===== src/rtl/ctrl_unit.sv =====
// Multi-cycle fetch/decode/execute controller for the 8-bit core.
// Optional CTRL_MEM_WAIT_EN adds a mem_ready handshake for slow memory.
module ctrl_unit #(
    parameter logic [7:0] RESET_PC = 8'h00
) (
    input  logic       clk,
    input  logic       rst_n,
`ifdef CTRL_MEM_WAIT_EN
    input  logic       mem_ready,
`endif
    input  logic [7:0] mem_rdata,
    input  logic [7:0] rb_data,
    input  logic       ula_zero,
    output logic [7:0] mem_addr,
    output logic       mem_we,
    output logic [3:0] ula_op,
    output logic [1:0] ra_sel,
    output logic [1:0] rb_sel,
    output logic       rb_imm_sel,
    output logic [7:0] imm,
    output logic       reg_we,
    output logic       reg_wsrc,
    output logic [7:0] pc,
    output logic       halted
);

    typedef enum logic [2:0] {
        S_FETCH,
        S_DECODE,
        S_EXEC,
        S_MEM,
        S_HALTED
    } state_t;

    state_t     state;
    logic [7:0] ir;
    logic       z_flag;
    logic       ready;

`ifdef CTRL_MEM_WAIT_EN
    assign ready = mem_ready;
`else
    assign ready = 1'b1;
`endif

    logic is_r, is_brzr, is_ji, is_ld, is_st, is_addi, is_halt;
    logic in_exec, in_mem, mem_op;

    assign is_r    = ~ir[7];
    assign is_brzr = ir[7:4] == 4'b1000;
    assign is_ji   = ir[7:4] == 4'b1001;
    assign is_ld   = ir[7:4] == 4'b1010;
    assign is_st   = ir[7:4] == 4'b1011;
    assign is_addi = ir[7:4] == 4'b1100;
    assign is_halt = ir[7:5] == 3'b111;

    assign in_exec = state == S_EXEC;
    assign in_mem  = state == S_MEM;
    assign mem_op  = is_ld | is_st;

    assign ra_sel     = ir[3:2];
    assign rb_sel     = ir[1:0];
    assign imm        = {{6{ir[1]}}, ir[1:0]};
    assign rb_imm_sel = is_addi;
    assign ula_op     = is_addi ? 4'h4 : (is_r ? ir[7:4] : 4'h0);

`ifdef CTRL_MEM_WAIT_EN
    // Keep the load address on the bus while the memory is stalling.
    assign mem_addr = ((in_exec && mem_op) || in_mem) ? rb_data : pc;
`else
    assign mem_addr = (in_exec && mem_op) ? rb_data : pc;
`endif

    assign mem_we   = in_exec & is_st;
    assign reg_we   = (in_exec & (is_r | is_addi)) | (in_mem & ready);
    assign reg_wsrc = in_mem;
    assign halted   = state == S_HALTED;

    always_ff @(posedge clk or negedge rst_n) begin
        if (!rst_n) begin
            state  <= S_FETCH;
            pc     <= RESET_PC;
            ir     <= 8'h00;
            z_flag <= 1'b0;
        end else begin
            case (state)
                S_FETCH: state <= S_DECODE;
                S_DECODE: begin
                    if (ready) begin
                        ir    <= mem_rdata;
                        pc    <= pc + 8'd1;
                        state <= S_EXEC;
                    end
                end
                S_EXEC: begin
                    state <= S_FETCH;
                    unique case (1'b1)
                        is_r, is_addi: z_flag <= ula_zero;
                        is_brzr: if (z_flag) pc <= rb_data;
                        is_ji:   pc <= pc + {{4{ir[3]}}, ir[3:0]};
                        is_ld:   state <= S_MEM;
                        is_st:   if (!ready) state <= S_EXEC;
                        is_halt: state <= S_HALTED;
                        default: ;
                    endcase
                end
                S_MEM:    if (ready) state <= S_FETCH;
                S_HALTED: state <= S_HALTED;
                default:  state <= S_FETCH;
            endcase
        end
    end

endmodule


===== config.mk =====
export PLATFORM = ihp-sg13g2
export DESIGN_NAME = ctrl_unit
export DESIGN_NICKNAME = d
export VERILOG_FILES = /design/src/rtl/ctrl_unit.sv
export SDC_FILE = /design/constraint.sdc
export NUM_CORES = 1
export LEC_CHECK = 0
export BUFFER_PORTS_ARGS = -buffer_cell sg13g2_buf_2
export CAP_MARGIN = 20
export CORE_MARGIN = 24
export CORE_UTILIZATION = 35
export DETAILED_ROUTE_END_ITERATION = 12
export PLACE_DENSITY_LB_ADDON = 0.1
export SLEW_MARGIN = 0
export SYNTH_ARGS = -nofsm -noshare
export SYNTH_HDL_FRONTEND = slang
export SYNTH_SLANG_ARGS = --single-unit

===== constraint.sdc =====
create_clock -name clk -period 1.3 [get_ports clk]
set_input_delay 0.065 -clock clk [delete_from_list [all_inputs] [get_ports clk]]
set_output_delay 0.065 -clock clk [all_outputs]
set_load 0.1 [all_outputs]

=== Yosys cells after proc, flatten, opt, wreduce, memory -nomap -nowiden ===
Cells that the tools add are included.

* Register bits: 20
* Input port bits: 19
* Word-level logic and storage cells: 38

* $add $sub $neg: 2
* Equality and inequality tests: 12
* Multiplexer cells: 8
* Bitwise gates (word level): 6
* Reduce and logical (&&, ||, !) cells: 6

{| class="wikitable"
|+ Operators with widths
! operator !! count
|-
| 8-bit case mux with 2 select lines || 2
|-
| 4-bit == test, second input constant || 5
|-
| 8-bit 2-to-1 mux || 2
|-
| 3-bit case mux with 4 select lines || 1
|-
| 8-bit by 1-bit adder with 8-bit output, second input constant || 1
|-
| 8-bit adder || 1
|-
| 3-bit by 2-bit == test with 1-bit output, second input constant || 2
|-
| 3-bit == test, second input constant || 2
|-
| 3-bit 2-to-1 mux || 2
|-
| 3-bit inequality test, second input constant || 2
|-
| 3-bit case mux with 2 select lines || 1
|-
| 3-bit by 1-bit == test with 1-bit output, second input constant || 1
|-
| 3-bit zero test || 1
|-
| 1-bit OR || 3
|-
| 3-bit AND reduction || 1
|-
| 1-bit bitwise AND || 2
|-
| 2-bit AND reduction || 1
|-
| 2-bit nonzero test || 1
|-
| 2-bit OR reduction || 1
|-
| 1-bit logical AND || 1
|-
| 1-bit inverter || 1
|}

=== Logic depth before layout (Yosys ltp) ===
Gate-level depths: netlist of run 1.

* Depth after elaboration: 4
* Mapped depth: 8

=== Worst setup path after synthesis of run 1 ===
Ideal clock, no wire load.

* Path type: flip-flop to flip-flop
* Start point: register pc[1]
* End point: register pc[6]
* Arrival time: 1.387 ns
* Path slack: -0.225 ns
* Stages on the path, launching flop included: 9
* Path buffers: 2
* Period minus slack after synthesis: 1.525 ns
* Cells stage by stage: dfrbpq_1 -> buf_8 -> a22oi_1 -> o21ai_1 -> and2_1 -> buf_8 -> a22oi_1 -> xor2_1 -> a221oi_1

* Longest elaborated chain between the ends: 3
* Elaborated cells between the ends (all ways): 4
* Classes of those cells: 2 x add/sub; 2 x mux

{| class="wikitable"
|+ Ends and longest elaborated chain
! item !! RTL line !! source
|-
| start: declaration || 23 || <nowiki>output logic [7:0] pc,</nowiki>
|-
| start signal: assignment || 91 || <nowiki>pc <= pc + 8'd1;</nowiki>
|-
| start signal: assignment || 99 || <nowiki>is_brzr: if (z_flag) pc <= rb_data;</nowiki>
|-
| start signal: assignment || 100 || <nowiki>is_ji: pc <= pc + {{4{ir[3]}}, ir[3:0]};</nowiki>
|-
| 8-bit adder || 100 ||
|-
| 8-bit case mux with 2 select lines || 97 || <nowiki>unique case (1'b1)</nowiki>
|-
| 8-bit case mux with 2 select lines * || 86 || <nowiki>case (state)</nowiki>
|}

Mark *: on every way between the ends. The rest lies on a longest branch, timed or not.
A chain may end at the register's enable or synchronous reset.

=== Worst setup path in the final report of run 1 ===
* Start point: register state[2]
* End point: output mem_addr[2]

* Longest elaborated chain between the ends: 3

{| class="wikitable"
|+ Ends and longest elaborated chain
! item !! RTL line !! source
|-
| start: declaration || 35 || <nowiki>state_t state;</nowiki>
|-
| start signal: assignment || 81 || <nowiki>state <= S_FETCH;</nowiki>
|-
| start signal: assignment || 87 || <nowiki>S_FETCH: state <= S_DECODE;</nowiki>
|-
| start signal: assignment || 92 || <nowiki>state <= S_EXEC;</nowiki>
|-
| 3-bit by 2-bit == test with 1-bit output || 57 || <nowiki>assign in_exec = state == S_EXEC;</nowiki>
|-
| 1-bit logical AND || 71 || <nowiki>assign mem_addr = (in_exec && mem_op) ? rb_data : pc;</nowiki>
|-
| 8-bit 2-to-1 mux || 71 ||
|-
| end: declaration || 14 || <nowiki>output logic [7:0] mem_addr,</nowiki>
|}

No other way between the ends.

==> metrics, run 1 <==
worst skew pair latency=190 ps; via/cell ratio=5.80; warnings from Yosys=1; die area=19300 µm²; Post-Route WL=7030 µm; number of iterations in the first detailed-routing pass=4; worst reg2reg path startpoint=state[1]$_DFF_PN0_; pins over their fanout limit=0; net count reported at finish=293; Max VDD drop=12.7 mV; Power Density=1540 nW/µm²; Fmax achieved=0.819 GHz; Layout Cells excl Fill=274; row cnt=23; GRT Overall Usage=4.99%; Clock Path Buffers=2; Cell Area, Placed=3670 µm²; Mapped Cells=203; Simple-Gate Fraction of Synth Area=22.8%; Die W=139 µm; Mean Syn Cell Area=14.2 µm²; Max-slew headroom=91.2%; drt drc=0; setup violators final=0; Hold Crit Class=in2reg; largest net degree at the start of global routing=9; status=finished clean; CTS root buf=buf_4; largest family of logic cells by synthesized area=simple AND/OR/NAND/NOR gates; Setup crit end kind=primary output; global-route wire length before repair=10900 µm; Syn-to-layout area delta=32.5%; cell area after layout=3820 µm²; Max Slew Vio Count=0; vias in the first global route=1647; number of hold buffers added after cts=0; clk slew on worst S/H paths=50 ps; Worst EP arrival=1160 ps; critical path class=reg2out; Starting Density=36.6%; final hold slack=32.8 ps; WL Metal2=3530 µm; period utilisation layout=93.9%; Metal4 Usage GRT=0%; Clock Sinks=20; I/O pins=56; # Max-Cap Violations=0; placed cells=263; num tapcells=0; Net Count, Synth=222; GP Congestion=0.538; RSZ-0062 raised after global routing=yes; post-layout util=48.5%; post-synthesis register bit count=20; worst-margin pin slew=220 ps; global routing's busiest layer=Metal2; post-route ant nets=0; Num CTS Buffers=5; FF-to-FF path depth=8; Worst Hold End=ir[5]$_DFFE_PN0P_; hpwl dp=5750 µm; share of post-route cells with drive strength above 1=31.0%; post-synthesis xor/xnor area fraction=4.53%; port buffer count=54; endpoints failing hold=0; Worst EP required=1240 ps; drt wl/cell=25.7 µm; flop2flop setup slack=90 ps; GR Util Metal2=11.4%; Metal3 WL post-DR=3400 µm; Cell Area, Synth=2880 µm²; Antenna diodes=0; maximum level of the CTS H-tree=2; CTS tree=built; Clock Skew=6.40 ps; Setup TNS=0 ps; total grt overflow=0; initial antenna violation count=0; Yosys cell types=31; grt Metal3 use=8.81%; vias after detailed routing=1590; reg2reg end=pc[3]$_DFFE_PN0P_; critical path peak fanout=5; compound-gate portion of the synthesized area=18.7%; post-synthesis mux area share=9.50%; total core area=7890 µm²; Routed Metal4 length=108 µm; Static Leak=282 nW; die height=139 µm; HP Start=mem_rdata[5]; hold path depth=3; initial DRC count=98; type of origin of the critical path=flip-flop; register area share after synthesis=34.0%; minimum clock period=1220 ps
## layer usage
layer / share of wire (%) / vias up
Metal1: - / 851
Metal2: 50 / 717
Metal3: 48 / 22
Metal4: 1.5 / 0
Metal5: 0 / -
## worst max-delay path: stages, from the launching register on
cell,delay [ps]
dfrbpq_2,200
nor2_2,70
and2_2,120
nand3_1,140
buf_4,140
mux2_1,180
buf_16,110
## placed cells by master (no fill, tap or decap), types with 5 or more instances in the layout
cell,count
a21o_1,6
a21oi_1,11
a22oi_1,7
and2_1,6
buf_1,33
buf_16,9
buf_2,47
buf_4,6
dfrbpq_1,11
dfrbpq_2,9
inv_1,5
mux2_1,8
mux2_2,7
nand2_1,16
nand2b_1,5
nand3_1,11
nor2_1,13
o21ai_1,26
xnor2_1,6
## cell families (layout without fill, tap and decap cells)
| kind of cell | count (synthesis) | in the layout |
|---|---|---|
| flip-flops | 20 | 20 |
| AND/OR/NAND/NOR | 75 | 75 |
| AO/OA/AOI/OAI | 54 | 54 |
| other | 1 | 1 |
| multiplexers | 15 | 15 |
| buffers and inverters | 29 | 100 |
| XOR/XNOR | 9 | 9 |
## state kept, by name, indices dropped and copies added, names as in the netlist
register  flops
state         3
pc            8
ir            8
z_flag        1
## cell usage after synthesis, drive strengths merged
master,count,share of area (%)
a22oi,7,2.6
inv,5,0.94
nand3,11,3.5
a21o,6,2.6
and3,2,0.88
nand3b,1,0.44
a221oi,3,1.5
or2,4,1.3
nor3,2,0.63
tielo,1,0.25
nand2,17,4.4
dfrbpq,20,34
buf,24,9.2
and2,8,2.5
nand4,2,0.75
nand2b,5,1.6
or3,1,0.44
mux2,15,9.5
nor2,15,3.8
and4,2,1.0
nor2b,5,1.7
a21oi,12,3.8
xnor2,6,3.0
xor2,3,1.5
o21ai,26,8.2
## area by class of cell
cell class                      count  area (µm²)
Timing Repair Buffer               88        1070
Inverter                            5        27.2
Fill cell                         476        4060
Multi-Input combinational cell    153        1630
Tie cell                            1        7.26
Sequential cell                    20         996
Clock buffer                        7        87.1
## through the flow
step / power [mW] / worst slack, ps
6_report: 5.87 / 79.3
5_1_grt: 6.17 / -7.04
4_1_cts: 5.86 / 29.9
3_5_place_dp: 5.53 / 58.9
3_3_place_gp: 5.55 / 36.4
2_1_floorplan: 4.52 / -46.0
## how the worst max path moves through the flow
stage	depth (start not counted)	end	start
floorplan	8	pc[6]$_DFFE_PN0P_	pc[1]$_DFFE_PN0P_
global placement	6	pc[4]$_DFFE_PN0P_	pc[2]$_DFFE_PN0P_
finish	6	mem_addr[2]	state[2]$_DFF_PN0_
detailed placement	6	pc[4]$_DFFE_PN0P_	pc[2]$_DFFE_PN0P_
global route	6	mem_addr[2]	state[2]$_DFF_PN0_
CTS	6	mem_addr[7]	state[2]$_DFF_PN0_
## report_power, final
part | switching [mW] | total (mW) | internal [mW]
clock | 0.152 | 0.311 | 0.159
combinational | 2.75 | 4.10 | 1.35
sequential | 0.217 | 1.46 | 1.25
## what timing repair did
| action | 4_1_cts | 5_1_grt |
|---|---|---|
| setup buffers | 2 | 4 |
| setup endpoints to repair | 8 | 13 |
| gates cloned | 0 | 0 |
| resized for setup | 6 | 10 |
| pin swaps | 1 | 2 |
| hold endpoints to repair | 0 | 0 |
(Power assumes the default switching activity.)
==> run 2: changes to the inputs <==
--- a/config.mk
+++ b/config.mk
@@ -9,6 +9,7 @@
 export CAP_MARGIN = 20
 export CORE_MARGIN = 24
 export CORE_UTILIZATION = 35
+export CTS_BUF_LIST = sg13g2_buf_2 sg13g2_buf_4 sg13g2_buf_8
 export DETAILED_ROUTE_END_ITERATION = 12
 export PLACE_DENSITY_LB_ADDON = 0.1
 export SLEW_MARGIN = 0
==> metrics, run 2 (synthesis results as in run 1) <==
row cnt=23 (unchanged); placed cells=263 (unchanged); type of origin of the critical path=flip-flop (unchanged); worst-margin pin slew=220 ps (about the same); critical path class=reg2out (unchanged); CP Cell Sequence=nor2_2, and2_2, nand3_1, buf_4, mux2_1, buf_16 (unchanged); Fmax achieved=0.818 GHz (was 0.819 GHz); Clock Sinks=20 (unchanged); Cell Area, Placed=3670 µm² (unchanged); vias in the first global route=1649 (was 1647); largest net degree at the start of global routing=9 (unchanged); Syn-to-layout area delta=32.6% (was 32.5%); Clock Path Buffers=2 (unchanged); minimum clock period=1220 ps (about the same); Layout Cells excl Fill=274 (unchanged); total core area=7890 µm² (unchanged); maximum level of the CTS H-tree=2 (unchanged); CTS root buf=buf_4 (unchanged); slowest library cell on the worst path=dfrbpq_2 (unchanged); global-route wire length before repair=10900 µm (about the same); initial antenna violation count=0 (unchanged); number of hold buffers added after cts=0 (unchanged); Static Leak=282 nW (about the same); Antenna diodes=0 (unchanged); Num CTS Buffers=5 (unchanged); drt wl/cell=25.7 µm (about the same); # Max-Cap Violations=0 (unchanged); final worst slack=77.0 ps (was 79.3 ps); RSZ-0062 raised after global routing=yes (unchanged); initial DRC count=78 (was 98); Die W=139 µm (unchanged); Starting Density=36.6% (unchanged); total power=5.89 mW (was 5.87 mW); GRT Overall Usage=5.01% (was 4.99%); Worst path max stage delay=200 ps (about the same); num tapcells=0 (unchanged); hpwl dp=5750 µm (unchanged); drt drc=0 (unchanged); commonest non-fill, non-tap cell in the layout=buf_2 (unchanged); Worst EP required=1240 ps (about the same); status=finished clean (unchanged); die height=139 µm (unchanged); worst skew pair latency=190 ps (about the same); Setup TNS=0 ps (unchanged); most frequent cells in the layout=buf_2, buf_1, o21ai_1 (unchanged); critical path peak fanout=5 (unchanged); CTS tree=built (unchanged); clk slew on worst S/H paths=50 ps (about the same); I/O pins=56 (unchanged); switching power=3.12 mW (about the same); worst reg2reg path startpoint=state[1]$_DFF_PN0_ (unchanged); Worst EP arrival=1160 ps (about the same); Power Density=1540 nW/µm² (about the same); Setup crit end kind=primary output (unchanged); Seq pwr share=24.9% (about the same); vias after detailed routing=1591 (was 1590); number of iterations in the first detailed-routing pass=4 (unchanged); Max Slew Vio Count=0 (unchanged); net count reported at finish=293 (unchanged); port buffer count=54 (unchanged); worst setup path start=state[2]$_DFF_PN0_ (unchanged); total grt overflow=0 (unchanged); post-route ant nets=0 (unchanged); GP Congestion=0.538 (unchanged); cell area after layout=3830 µm² (was 3820 µm²); Gate power share=69.6% (was 69.8%); pins over their fanout limit=0 (unchanged); power share of the clock group=5.5% (was 5.3%); endpoints failing hold=0 (unchanged); pre-CTS setup slack=58.9 ps (unchanged); top flop regs=ir: 8 flops, pc: 8 flops, state: 3 flops (unchanged); period utilisation layout=94.1% (was 93.9%); die area=19300 µm² (unchanged); setup violators final=0 (unchanged); Clock Skew=6.47 ps (was 6.40 ps); via/cell ratio=5.81 (was 5.80); Internal=2.77 mW (was 2.76 mW); HP Start=mem_rdata[5] (unchanged); Post-Route WL=7040 µm (was 7030 µm); Hold Crit Class=in2reg (unchanged); Switching Share=53.0% (was 53.1%); Max VDD drop=12.7 mV (about the same); Max-slew headroom=91.2% (about the same); share of post-route cells with drive strength above 1=31.8% (was 31.0%)
## run 2: cell type report
type                            instances  area [µm²]
Tie cell                                1        7.26
Sequential cell                        20         996
Multi-Input combinational cell        153        1630
Inverter                                5        27.2
Clock buffer                            7        90.7
Timing Repair Buffer                   88        1070
Fill cell                             475        4060
## run 2: per-layer routing
metal	vias up	wire length [µm]	global-route usage, %
Metal1	851	-	-
Metal2	718	3520	11.5
Metal3	22	3410	8.81
Metal4	0	110	0
Metal5	-	0	0
## run 2: final timing paths
kind                                           end  slack (ps)  depth (start not counted)
worst max-delay path                   mem_addr[2]          80                          6
worst min-delay path             ir[5]$_DFFE_PN0P_          30                          3
worst max register to register   pc[3]$_DFFE_PN0P_          90                          8
worst min register to register  z_flag$_DFFE_PN0P_         330                          1
max in group asynchronous        ir[2]$_DFFE_PN0P_         900                          2
min in group asynchronous       state[2]$_DFF_PN0_         110                          1
## run 2: stage by stage
step,hold slack [ps],utilization (%)
after floorplan,161,-
after global placement,229,46.5
after detailed placement,227,46.5
after CTS,22.9,48.0
after global routing,29.7,48.5
final,31.5,48.5
## run 2: worst max-delay path, delay by kind of cell, from the launching register on
kind | cells | cell delay [ps]
flops | 1 | 200
buf+inv | 2 | 250
mux | 1 | 180
simple gates | 3 | 330
## run 2: power groups by stage
stage | Sequential [mW] | Clock, mW | Combinational [mW]
6_report | 1.46 | 0.324 | 4.10
5_1_grt | 1.50 | 0.359 | 4.33
4_1_cts | 1.46 | 0.332 | 4.09
3_5_place_dp | 1.46 | 0 | 4.07
3_3_place_gp | 1.45 | 0 | 4.09
2_1_floorplan | 1.78 | 0 | 2.73
## run 2: repair_timing
action | CTS | global route
endpoints found under the setup margin | 8 | 13
setup buffers | 2 | 4
gates resized for setup | 6 | 10
pin swaps | 1 | 2
